$ cat config.mk
export PLATFORM = asap7
export DESIGN_NAME = tinyqv_multi_mem_seq
export DESIGN_NICKNAME = d
export VERILOG_FILES = /design/src/rtl/tinyqv_multi_mem_seq.sv
export SDC_FILE = /design/constraint.sdc
export NUM_CORES = 1
export LEC_CHECK = 0
export ABC_AREA = 1
export BUFFER_PORTS_ARGS = -buffer_cell BUFx4_ASAP7_75t_R
export CORE_MARGIN = 2.5
export CORE_UTILIZATION = 47
export CORNER = BC
export CTS_CLUSTER_DIAMETER = 40
export DETAILED_ROUTE_END_ITERATION = 12
export PLACE_DENSITY = 0.91
export SYNTH_ARGS = -nofsm -noshare
export SYNTH_HDL_FRONTEND = slang
export SYNTH_SLANG_ARGS = --single-unit
$ cat constraint.sdc
# times in ps, capacitances in fF
create_clock -name clk -period 230 [get_ports clk]
set_input_delay 11.5 -clock clk [delete_from_list [all_inputs] [get_ports clk]]
set_output_delay 11.5 -clock clk [all_outputs]
set_load 1 [all_outputs]
$ cat src/rtl/tinyqv_multi_mem_seq.sv
`default_nettype none
// ============================================================================
// Module   : tinyqv_multi_mem_seq
// Purpose  : Multi-word memory op sequencer (LW2/LW4, SW2/SW4, memset, LCXT/SCXT).
//            Accepts one burst command and issues num_extra+1 word accesses to
//            consecutive addresses, stepping the register index per access.
// Revision : 1.0 - initial release
// ============================================================================
module tinyqv_multi_mem_seq #(
   parameter int REG_ADDR_BITS = 4,
   parameter int ADDR_BITS     = 28
) (
   input  logic                     clk,
   input  logic                     rst,
   input  logic                     start,
   output logic                     start_ready,
   input  logic [ADDR_BITS-1:0]     base_addr,
   input  logic [REG_ADDR_BITS-1:0] first_reg,
   input  logic [2:0]               num_extra,
   input  logic                     is_store,
   input  logic                     inc_reg,
   input  logic                     flush,
   output logic                     mem_req,
   input  logic                     mem_ack,
   output logic [ADDR_BITS-1:0]     mem_addr,
   output logic                     mem_write,
   output logic [31:0]              mem_wdata,
   input  logic [31:0]              mem_rdata,
   output logic [REG_ADDR_BITS-1:0] rs_addr,
   input  logic [31:0]              rs_data,
   output logic                     rd_wen,
   output logic [REG_ADDR_BITS-1:0] rd_addr,
   output logic [31:0]              rd_data,
   output logic                     busy,
   output logic                     done
);

   localparam logic [1:0] ST_IDLE   = 2'd0;
   localparam logic [1:0] ST_ACTIVE = 2'd1;
   localparam logic [1:0] ST_DONE   = 2'd2;

   localparam logic [ADDR_BITS-1:0]     C_WORD_STEP = ADDR_BITS'(4);
   localparam logic [REG_ADDR_BITS-1:0] C_REG_ZERO  = '0;

   logic [1:0]               state_q,     state_d;
   logic [ADDR_BITS-1:0]     addr_q,      addr_d;
   logic [REG_ADDR_BITS-1:0] reg_q,       reg_d;
   logic [2:0]               remaining_q, remaining_d;
   logic                     store_q,     store_d;
   logic                     inc_q,       inc_d;

   // Next-state: latch a command in IDLE, step address/register on each ack,
   // abort on flush (a same-cycle ack is still visible through rd_wen).
   always_comb begin
      state_d     = state_q;
      addr_d      = addr_q;
      reg_d       = reg_q;
      remaining_d = remaining_q;
      store_d     = store_q;
      inc_d       = inc_q;
      case (state_q)
         ST_IDLE: begin
            if (start && !flush) begin
               addr_d      = base_addr;
               reg_d       = first_reg;
               remaining_d = num_extra;
               store_d     = is_store;
               inc_d       = inc_reg;
               state_d     = ST_ACTIVE;
            end
         end
         ST_ACTIVE: begin
            if (flush) begin
               state_d = ST_IDLE;
            end else if (mem_ack) begin
               if (remaining_q != 3'd0) begin
                  addr_d      = addr_q + C_WORD_STEP;
                  reg_d       = reg_q + {C_REG_ZERO[REG_ADDR_BITS-1:1], inc_q};
                  remaining_d = remaining_q - 3'd1;
               end else begin
                  state_d = ST_DONE;
               end
            end
         end
         ST_DONE: begin
            state_d = ST_IDLE;
         end
         default: begin
            state_d = ST_IDLE;
         end
      endcase
   end

   // State and burst context registers, cleared asynchronously.
   always_ff @(posedge clk or posedge rst) begin
      if (rst) begin
         state_q     <= ST_IDLE;
         addr_q      <= '0;
         reg_q       <= '0;
         remaining_q <= 3'd0;
         store_q     <= 1'b0;
         inc_q       <= 1'b0;
      end else begin
         state_q     <= state_d;
         addr_q      <= addr_d;
         reg_q       <= reg_d;
         remaining_q <= remaining_d;
         store_q     <= store_d;
         inc_q       <= inc_d;
      end
   end

   assign start_ready = (state_q == ST_IDLE);
   assign busy        = (state_q != ST_IDLE);
   assign done        = (state_q == ST_DONE);
   assign mem_req     = (state_q == ST_ACTIVE);
   assign mem_addr    = addr_q;
   assign mem_write   = store_q;
   assign mem_wdata   = rs_data;
   assign rs_addr     = reg_q;
   assign rd_addr     = reg_q;
   assign rd_data     = mem_rdata;
   assign rd_wen      = mem_ack & mem_req & ~mem_write & ~rst;

endmodule
`default_nettype wire

# Word level (Yosys, flattened, before mapping)
# Cells that the tools add are included.
# classes
n_eq_ne	8
addsub	3
n_mux	20
bitwise	5
reduce_logical	9
# op_table
cell	count
2-to-1 mux 28 bit	4
one-hot mux 28 bit (2 select lines)	1
adder 28 x 3 -> 28 bit (second input constant)	1
2-to-1 mux 4 bit	4
2-to-1 mux 3 bit	4
2-to-1 mux 2 bit	4
one-hot mux 4 bit (2 select lines)	1
!= test 2 x 1 -> 1 bit (second input constant)	3
one-hot mux 3 bit (2 select lines)	1
AND reduction 5 bit	1
adder 4 x 1 -> 4 bit	1
one-hot mux 2 bit (2 select lines)	1
nonzero test 2 bit	2
bitwise AND 1 bit	3
!= test 3 x 2 -> 1 bit (second input constant)	1
!= test 3 bit (second input constant)	1
AND reduction 3 bit	1
nonzero test 3 bit	1
subtractor 3 x 1 -> 3 bit (second input constant)	1
equality test 2 x 1 -> 1 bit (second input constant)	1
equality test 2 bit (second input constant)	1
zero test 2 bit	1
!= test 2 bit (second input constant)	1
inverter 1 bit	2
other kinds (3)	3
# word_totals
output_inout_bits	106
ff_bits	39
elab_cells	51

# Longest topological paths before layout
# Gate-level depths: netlist of run 1.
# depth
depth_word	5
depth_mapped	9
depth_no_buf	8

# Worst setup path before layout of run 1
# OpenSTA, ideal clock, no wires.
# synth_path
path_kind	register to register
from	reg state_q[0]
to	reg addr_q[5], in the netlist mem_addr[5]
path_stages_with_launch	9
t_required_ps	215.3
synth_period_minus_slack_ps	203.1
arrival_ps	188.4
setup_time_ps	14.7
setup_slack_ps	26.9
cell_sequence	DFFASRHQNx1 INVx1 NAND2x1 NOR2x1 NAND3x1 NAND2x2 INVx4 BUFx3 OA21x2
# synth_via
elab_chain_len	3
# synth_lines
item	line	source
start, declared	45	logic [1:0] state_q, state_d;
start signal, assigned	104	state_q <= state_d;
equality test 2 x 1 -> 1 bit / zero test 2 bit (equally long branches)	61	case (state_q)
!= test 2 x 1 -> 1 bit (no line), or another cell as far along	-	
AND reduction 5 bit (no line)	-	
end signal, assigned	105	addr_q <= addr_d;
end, declared	46	logic [ADDR_BITS-1:0] addr_q, addr_d;
# Several ways; a longest one is shown, not always the timed one.
# A chain may end at the register's enable or synchronous reset.

# Worst setup path after layout of run 1
# layout_path
from	reg state_q[0]
to	out rd_wen
# layout_via
elab_chain_len	4
# layout_lines
item	line	source
equality test 2 x 1 -> 1 bit	116	assign mem_req = (state_q == ST_ACTIVE);
bitwise AND 1 bit (3 in a row)	123	assign rd_wen = mem_ack & mem_req & ~mem_write & ~rst;
end, declared	31	output logic rd_wen,
# Every way passes these cells.

==> parameters.txt, run 1 <==
Parameter                              Value

Synthesis
  Cell variety after synth ... 25
  Post-synth ARST share ... 1.00
  Synth Instances ... between 400 and 500
  Synthesized area per cell ... 0.115 um^2
  Top area cells in the synthesized netlist ... DFFASRHQNx1 31%, BUFx2 12%, NAND2x1 11%
  Top FF cell, synth ... DFFASRHQNx1
  Post-synth top area share ... 0.312
  Synthesis warning total ... 1
  Sequential cell area fraction in the yosys report ... 0.312
  Mapped cell area ... about 47 um^2
  Total of flip-flops plus latches after synthesis ... 39
  Synth area leader ... DFFASRHQNx1

Final layout
  Most common cell after layout, fill and taps aside ... BUFx4
  Final-stage net count ... 623
  Antenna cells ... 0
  Fraction of final layout cells sized beyond drive strength 1 ... 0.351
  Commonest cells after routing, fill and taps aside ... 84 x BUFx4, 58 x NAND2x1, 54 x BUFx2, 46 x NOR2x1, 43 x OAI21x1
  Signed area change from the synthesized netlist to the final layout ... 25.0%

Critical path
  Category of the critical setup timing path ... flop to primary output
  Critical path data arrival time ... 213 ps
  Kind of start point of the critical path ... flop
  Maximum fanout encountered on the critical timing path ... 17
  Setup crit end kind ... primary output
  Worst path required time ... 219 ps

Floorplan
  Die X ... roughly 15 um
  Core Region ... 97.1 um^2
  Effective utilization at floorplan ... 0.487
  Vert. Die Dim ... 15.0 um
  # rows ... 36
  Boundary Pins ... 212
  Floorplan die area ... 226 um^2

STA
  Setup Total Neg Slack ... 0 ps
  Top achievable clock speed ... 4450 MHz
  Post-route clock skew ... 3.39 ps
  Final critical-path share of the clock period ... 0.977
  Final setup viols ... 0
  Final max-slew violation count ... 0
  Tmin final ... 225 ps
  Worst slew slack as a fraction of its limit ... 0.698
  Hold Fails Final Rpt ... 0
  Worst-Margin Slew ... ~97 ps

Min path
  Class of the most critical hold timing path ... input port to flop

Clocking
  Maximum count of clock buffers along a single path ... 2
  CTS tree ... built
  Clock sink count ... 39
  Number of CTS-inserted buffers ... 5
  CTS HTree Levels ... 2
  Root cell of the clock tree ... BUFx2
  Clock transition at the registers of the reported paths ... 28 ps
  Source-to-sink clock delay at the later pin of the worst-skew pair ... roughly 40 ps

GRT
  Vias in the first global route ... about 3500
  First-pass GRT wire length ... 1.81 mm
  GR Util All Layers ... 0.0604
  Pin count of the biggest net entering global routing ... 40
  Remaining global-route overflow ... 0

Outcome
  Run status ... finished, final reports clean

Drt
  Wire length per cell ... 1.96 um
  Total routed wirelength ... between 1 and 1.5 mm
  Final ANT Viol Nets ... 0
  DRC Markers ... 0
  Avg Vias per Cell ... 6.38
  Number of iterations in the first detailed-routing pass ... 4
  Total number of vias ... 3767
  Number of DRC markers after the initial detailed-route iteration ... 32

Place
  Placer Congestion ... 0.574
  Post-detailed-placement half-perimeter wirelength ... 915 um
  IO Port Bufs ... 83

Run
  Number of max-cap violations ... 0

Pwr
  Leakage dissipation ... 30.3 nW
  IR Drop Worst-Case VDD ... between 10 and 15 mV
  PD cells ... a little under 30000 mW/mm^2
  Power, Total ... 1.76 mW
-- kinds of logic (layout without fill, tap and decap cells) --
kind of cell,Yosys count,after routing,synth area share
other cells,1,39,0.000924
compound gates,105,105,0.243
simple gates,138,138,0.266
buf+inv,128,196,0.174
flops,39,39,0.312
xor+xnor,1,1,0.00339
-- layout make-up --
cell class                      instances  area [um^2]
Tie cell                               39         1.71
Clock buffer                            7        0.773
Clock inverter                          1       0.0729
Inverter                               44         2.03
Tap cell                               72         2.10
Fill cell                             488         38.0
Sequential cell                        39         14.8
Multi-Input combinational cell        244         24.3
Timing Repair Buffer                  144         13.4
-- timing repair --
action | CTS | global route
hold buffers | 40 | 9
endpoints found under the setup margin | 2 | 2
setup buffers | 1 | 1
gates cloned | 1 | 0
resized for setup | 3 | 6
hold endpoints to repair | 28 | 9
-- Yosys cell counts, types with 2 or more instances --
| cell | number |
|---|---|
| BUFx2 | 78 |
| NAND2x1 | 59 |
| NOR2x1 | 46 |
| OAI21x1 | 43 |
| INVx1 | 42 |
| DFFASRHQNx1 | 39 |
| AO21x1 | 27 |
| AOI21x1 | 19 |
| AND3x1 | 10 |
| OA21x2 | 10 |
| AND2x2 | 7 |
| OAI22x1 | 6 |
| NAND3x1 | 5 |
| OR2x2 | 5 |
| BUFx3 | 4 |
| BUFx4f | 2 |
| OR4x1 | 2 |
-- metrics by stage --
stage	cell area [um^2]	hold slack [ps]	instances	utilization	worst slack, ps
2_1_floorplan	49.0	10.8	450	-	26.9
3_3_place_gp	54.2	23.0	530	0.558	18.2
3_5_place_dp	54.2	23.0	530	0.558	13.2
4_1_cts	58.2	0.0613	580	0.600	-4.74
5_1_grt	59.1	0.0476	590	0.609	-0.431
6_report	59.1	0.890	590	0.609	5.34
-- routing by layer --
layer	GRT usage	wire length, um	vias to the layer above
M4	0.0394	170	131
M5	0.0223	82	26
M1	-	-	1410
M3	0.117	538	266
M7	0	0	-
M2	0.116	365	1934
M6	0.00398	3	0
-- worst paths after layout --
kind / startpoint / end / slack (ps) / cells past startpoint
min in group asynchronous: rst / mem_addr[19] / 1 / 3
worst max-delay path: state_q[0] / rd_wen / 5 / 7
worst min register to register: remaining_q[2] / remaining_q[2] / 40 / 1
worst min-delay path: base_addr[14] / mem_addr[14] / 0.9 / 4
max in group asynchronous: rst / mem_addr[8] / 199 / 3
worst max register to register: mem_addr[2] / mem_addr[27] / 10 / 8
-- critical path: stages (launching register included) --
cell and delay [ps]:
DFFASRHQNx1 50, INVx2 14, NAND2x2 11, BUFx10 20
INVx3 11, BUFx6f 16, AND4x1 22, BUFx4 18
-- flip-flops by register name (all words and copies together) (netlist names) --
signal / flops
rd_addr: 4
mem_write: 1
mem_addr: 28
inc_q: 1
remaining_q: 3
state_q: 2
-- report_power, final --
group	leakage, nW	total [mW]	internal [mW]	switching [mW]
registers	4.51	0.590	0.420	0.170
clock network	0.647	0.169	0.0809	0.0885
logic	25.2	0.996	0.498	0.498
total	30.3	1.76	0.999	0.756
(Power assumes the default switching activity.)
==> run 2, diff against run 1 <==
--- a/config.mk
+++ b/config.mk
@@ -7,6 +7,7 @@
 export LEC_CHECK = 0
 export ABC_AREA = 1
 export BUFFER_PORTS_ARGS = -buffer_cell BUFx4_ASAP7_75t_R
+export CORE_ASPECT_RATIO = 0.9
 export CORE_MARGIN = 2.5
 export CORE_UTILIZATION = 47
 export CORNER = BC
==> parameters.txt, run 2 (synthesis results as in run 1) <==
Parameter                              Value

Outcome
  Run status ... finished, final reports clean

Final layout
  Flip-flop count of the largest register after layout ... 28
  Layout Utilization ... 0.604
  Antenna cells ... 0
  Fraction of final layout cells sized beyond drive strength 1 ... 0.342
  Most common cell after layout, fill and taps aside ... BUFx4
  Signed area change from the synthesized netlist to the final layout ... 23.4%
  Finished Cell Area ... just under 60 um^2
  Commonest cells after routing, fill and taps aside ... 83 x BUFx4, 59 x NAND2x1, 57 x BUFx2, 46 x NOR2x1, 43 x OAI21x1
  Final Instance Count excl. Fillers ... about 580
  Final-stage net count ... 620

Critical path
  Category of the critical setup timing path ... flop to flop
  Critical path data arrival time ... 249 ps
  Cells on worst reg2reg path ... 8
  Setup slack on the worst flop-to-flop path ... between 7 and 8 ps
  Maximum fanout encountered on the critical timing path ... 4
  Kind of start point of the critical path ... flop
  Setup crit end kind ... flop
  Crit Reg-Reg Startpoint ... mem_addr[2]
  Worst path required time ... roughly 260 ps
  R2r endpoint ... mem_addr[27]

STA
  Worst slew slack as a fraction of its limit ... 0.710
  Setup repair after global routing missed its margin ... false
  Tmin final ... 222 ps
  Worst Setup Slack, final ... 7.58 ps
  Setup Total Neg Slack ... 0 ps
  Top achievable clock speed ... 4500 MHz
  Post-route clock skew ... 3.24 ps
  Hold Fails Final Rpt ... 0
  Final setup viols ... 0
  Final critical-path share of the clock period ... 0.967
  Worst-Margin Slew ... 92.7 ps
  Final Hold Slack ... 0.864 ps
  Final max-slew violation count ... 0

Place
  Post-detailed-placement half-perimeter wirelength ... 918 um
  Post-Place Cell Area ... approximately 54 um^2
  Setup WS pre-CTS ... 13.4 ps
  IO Port Bufs ... 83
  Placed cell count ... 525
  Placer Congestion ... 0.600

Min path
  Hold path endpoint ... mem_addr[19]
  Worst Min Path Start ... base_addr[19]
  Class of the most critical hold timing path ... input port to flop
  Number of stages on the worst hold path ... 4

Drt
  Avg Vias per Cell ... 6.39
  Routed wl M4 ... 177 um
  Number of DRC markers after the initial detailed-route iteration ... 63
  Final ANT Viol Nets ... 0
  DRC Markers ... 0
  Number of iterations in the first detailed-routing pass ... 2
  Wire length per cell ... 1.95 um
  Wire length on M3 ... 507 um
  Routed length on M2 ... 383 um
  Total routed wirelength ... around 1.1 mm
  Total number of vias ... 3725

GRT
  Remaining global-route overflow ... 0
  First-pass GRT wire length ... between 1.5 and 2 mm
  Vias in the first global route ... 3483
  GR Util All Layers ... 0.0590
  Pin count of the biggest net entering global routing ... 40

Floorplan
  Core Region ... 96.7 um^2
  Die X ... 15.6 um
  Vert. Die Dim ... 14.5 um
  Boundary Pins ... ~210
  # rows ... 34
  Effective utilization at floorplan ... 0.490
  Floorplan die area ... 226 um^2

Clocking
  Maximum count of clock buffers along a single path ... 2
  Clock transition at the registers of the reported paths ... 26 ps
  CTS tree ... built
  CTS HTree Levels ... 2
  Source-to-sink clock delay at the later pin of the worst-skew pair ... 40 ps
  Clock sink count ... 39
  Root cell of the clock tree ... BUFx2
  Number of CTS-inserted buffers ... 5

Pwr
  Power, Total ... 1.73 mW
  Leakage dissipation ... 29.5 nW
  PD cells ... 29600 mW/mm^2
  IR Drop Worst-Case VDD ... 10.4 mV

Run
  Number of max-cap violations ... 0
## run 2: cell types whose count changed in the layout (fill, tap and decap cells not counted), sizes merged
| cell | change |
|---|---|
| BUF | -2 |
| INV | -1 |
## run 2: metal layers
| metal | global-route usage | vias up | share of wire |
|---|---|---|---|
| M7 | 0 | - | 0 |
| M6 | 0.00319 | 0 | 0.0026 |
| M5 | 0.0181 | 24 | 0.058 |
| M4 | 0.0435 | 127 | 0.16 |
| M3 | 0.109 | 261 | 0.45 |
| M2 | 0.117 | 1909 | 0.34 |
| M1 | - | 1404 | - |
## run 2: repair_timing
item,4_1_cts,5_1_grt
endpoints found under the setup margin,0,2
endpoints found under the hold margin,26,13
setup buffers,0,0
gates resized for setup,0,1
hold buffers,37,13
## run 2: layout make-up
type                            instances  area (um^2)
Sequential cell                        39         14.8
Tie cell                               39         1.71
Fill cell                             506         38.3
Tap cell                               68         1.98
Multi-Input combinational cell        244         24.2
Inverter                               44         1.98
Clock buffer                            8        0.744
Timing Repair Buffer                  141         13.0
## run 2: power breakdown
group	switching (mW)	total, mW	internal, mW
Clock	0.0854	0.155	0.0698
Sequential	0.169	0.589	0.420
Combinational	0.496	0.986	0.490
## run 2: worst max path at each step
stage / slack (ps) / depth (start not counted) / startpoint / to
2_1_floorplan: 27 / 8 / state_q[0] / mem_addr[5]
3_3_place_gp: 21 / 9 / state_q[0] / mem_addr[18]
3_5_place_dp: 13 / 9 / state_q[0] / mem_addr[18]
4_1_cts: 7 / 6 / state_q[0] / rd_wen
5_1_grt: 2 / 9 / state_q[0] / mem_addr[18]
6_report: 8 / 8 / mem_addr[2] / mem_addr[27]
## run 2: worst max-delay path, cell delays in order, from the launching register on
cell and delay (ps):
DFFASRHQNx1 57, NOR2x1 25, NAND2x1 24, NOR2x1 24
NAND2x1 27, NOR2x1 19, NAND2x1 12, AOI21x1 9
OAI21x1 11
==> run 3, diff against run 2 <==
--- a/config.mk
+++ b/config.mk
@@ -6,10 +6,12 @@
 export NUM_CORES = 1
 export LEC_CHECK = 0
 export ABC_AREA = 1
-export BUFFER_PORTS_ARGS = -buffer_cell BUFx4_ASAP7_75t_R
+export BUFFER_PORTS_ARGS = -buffer_cell BUFx2_ASAP7_75t_R
+export CELL_PAD_IN_SITES_DETAIL_PLACEMENT = 0
+export CELL_PAD_IN_SITES_GLOBAL_PLACEMENT = 2
 export CORE_ASPECT_RATIO = 0.9
 export CORE_MARGIN = 2.5
-export CORE_UTILIZATION = 47
+export CORE_UTILIZATION = 26
 export CORNER = BC
 export CTS_CLUSTER_DIAMETER = 40
 export DETAILED_ROUTE_END_ITERATION = 12
@@ -17,3 +19,4 @@
 export SYNTH_ARGS = -nofsm -noshare
 export SYNTH_HDL_FRONTEND = slang
 export SYNTH_SLANG_ARGS = --single-unit
+export TNS_END_PERCENT = 50
==> parameters.txt, run 3 (synthesis results as in run 1) <==
Parameter                              Value

Floorplan
  Vert. Die Dim ... roughly 18 um
  Effective utilization at floorplan ... 0.269
  Die X ... between 15 and 20 um
  # rows ... 46
  Boundary Pins ... 212
  Floorplan die area ... ~340 um^2
  Core Region ... 176 um^2

STA
  Post-route clock skew ... 2.28 ps
  Final critical-path share of the clock period ... 0.963
  Final setup viols ... 0
  Top achievable clock speed ... 4510 MHz
  Worst Setup Slack, final ... 8.43 ps
  Final max-slew violation count ... 0
  Setup Total Neg Slack ... 0 ps
  Tmin final ... about 220 ps
  Worst slew slack as a fraction of its limit ... 0.693
  Worst-Margin Slew ... 98.2 ps
  Hold Fails Final Rpt ... 0
  Setup repair after global routing missed its margin ... false

GRT
  Vias in the first global route ... 3654
  GR Util All Layers ... 0.0431
  Pin count of the biggest net entering global routing ... 40
  First-pass GRT wire length ... around 1.9 mm
  Remaining global-route overflow ... 0

Drt
  Total number of vias ... 3759
  Total routed wirelength ... 1.22 mm
  Final ANT Viol Nets ... 0
  Avg Vias per Cell ... 6.05
  Wire length per cell ... 1.96 um
  DRC Markers ... 0
  Number of iterations in the first detailed-routing pass ... 3
  Number of DRC markers after the initial detailed-route iteration ... 76

Clocking
  Post-CTS setup buffer count ... 0
  Maximum count of clock buffers along a single path ... 2
  CTS tree ... built
  Number of CTS-inserted buffers ... 5
  CTS HTree Levels ... 2
  Source-to-sink clock delay at the later pin of the worst-skew pair ... 42 ps
  Clock sink count ... 39
  Clock transition at the registers of the reported paths ... 17 ps
  Root cell of the clock tree ... BUFx4

Final layout
  Register area ... 14.8 um^2
  Antenna cells ... 0
  Area of combinational cells with multiple inputs ... 24.2 um^2
  Signed area change from the synthesized netlist to the final layout ... 22.1%
  Commonest cells after routing, fill and taps aside ... 144 x BUFx2, 59 x NAND2x1, 46 x NOR2x1, 43 x OAI21x1, 41 x INVx1
  Finished Cell Area ... 57.8 um^2
  Final Instance Count excl. Fillers ... 621
  Most common cell after layout, fill and taps aside ... BUFx2
  Flip-flop count of the largest register after layout ... 28
  Fill count ... 898
  Final-stage net count ... between 600 and 700
  Fraction of final layout cells sized beyond drive strength 1 ... 0.361

Critical path
  Setup slack on the worst flop-to-flop path ... between 8 and 9 ps
  Maximum fanout encountered on the critical timing path ... 15
  Category of the critical setup timing path ... flop to flop
  Critical path data arrival time ... 251 ps
  Kind of start point of the critical path ... flop
  Worst path required time ... 260 ps
  Cell family contributing the most delay on the critical path ... simple AND/OR/NAND/NOR gates
  Cells on worst reg2reg path ... 7
  R2r endpoint ... mem_addr[7]
  Setup crit end kind ... flop
  Crit Reg-Reg Startpoint ... state_q[1]
  Cells along the critical path ... NAND2x1 > NOR2x1 > NAND3x1 > NAND2x2 > BUFx3 > OAI21x1 > OA21x2
  Cell with the biggest individual delay on the critical path ... DFFASRHQNx1
  Buf+Inv Stages, Crit Path ... 1
  Maximum cell stage delay along the critical path ... between 50 and 60 ps

Pwr
  Total internal power ... 0.893 mW
  Switching power ... 0.752 mW
  Leakage dissipation ... 27.7 nW
  PD cells ... 28500 mW/mm^2
  Switching fraction of total power ... 0.457
  Power, Total ... 1.64 mW
  Proportion of power drawn by flip-flops and latches ... 0.355
  Part of the power in combinational logic ... 0.559
  IR Drop Worst-Case VDD ... around 5.3 mV
  Power share of the clock group ... 0.086

Outcome
  Run status ... finished, final reports clean

Place
  Placer Congestion ... 0.527
  Placed cell count ... 555
  Post-detailed-placement half-perimeter wirelength ... 978 um
  Setup WS pre-CTS ... 20.0 ps
  Post-Place Cell Area ... 52.8 um^2
  IO Port Bufs ... 83

Min path
  Number of stages on the worst hold path ... 4
  Class of the most critical hold timing path ... input port to flop
  Worst Min Path Start ... base_addr[4]
  Hold path endpoint ... mem_addr[4]

Run
  Number of max-cap violations ... 0
## run 3: cell types whose count changed in the layout (fill, tap and decap cells not counted)
cell    delta
BUFx12     -1
BUFx2     +87
BUFx3      +7
BUFx4     -78
BUFx4f     -1
INVx1      -1
INVx3      +1
## run 3: repair_timing
item	CTS	global route
hold buffers	59	1
gates cloned	0	0
hold endpoints to repair	37	4
gates resized for setup	1	1
endpoints found under the setup margin	1	1
pin swaps	0	0
## run 3: how the worst max path moves through the flow
| stage | depth (start not counted) | start | slack, ps | endpoint |
|---|---|---|---|---|
| detailed placement | 8 | state_q[0] | 20 | mem_addr[7] |
| global placement | 8 | state_q[0] | 24 | mem_addr[7] |
| finish | 7 | state_q[1] | 8 | mem_addr[7] |
| floorplan | 8 | state_q[0] | 27 | mem_addr[5] |
| global route | 6 | state_q[0] | 0.7 | rd_wen |
| CTS | 6 | state_q[0] | 6 | rd_wen |
## run 3: metrics by stage
step / utilization / hold slack (ps)
floorplan: - / 10.8
global route: 0.329 / 2.11
finish: 0.329 / 2.67
CTS: 0.328 / 0.631
global placement: 0.300 / 23.0
detailed placement: 0.300 / 23.0
## run 3: area by class of cell
| type | instances | share of cell area |
|---|---|---|
| Multi-Input combinational cell | 244 | 0.420 |
| Sequential cell | 39 | 0.256 |
| Timing Repair Buffer | 157 | 0.204 |
| Tap cell | 92 | 0.0464 |
| Inverter | 44 | 0.0348 |
| Tie cell | 39 | 0.0295 |
| Clock buffer | 6 | 0.0101 |
## run 3: worst reg2reg max path, stage delays in order (launching register included)
cell         delay (ps)
DFFASRHQNx1          55
NAND2x1              30
NOR2x1               20
NAND3x1              20
NAND2x2              15
BUFx3                28
OAI21x1              21
OA21x2               21
## run 3: power groups by stage
stage	Clock (mW)	Sequential, mW	Combinational, mW
floorplan	0	0.556	0.723
global placement	0	0.589	0.901
detailed placement	0	0.591	0.909
CTS	0.145	0.584	0.934
global route	0.153	0.595	0.978
finish	0.142	0.584	0.919
## run 3: metal layers
metal | share of wire | track usage | vias up | wire [um]
M7 | 0 | 0 | - | 0
M6 | 0.0016 | 0.00252 | 0 | 2
M5 | 0.039 | 0.00962 | 28 | 47
M4 | 0.13 | 0.0254 | 129 | 155
M3 | 0.46 | 0.0836 | 242 | 564
M2 | 0.37 | 0.0897 | 1926 | 447
M1 | - | - | 1434 | -
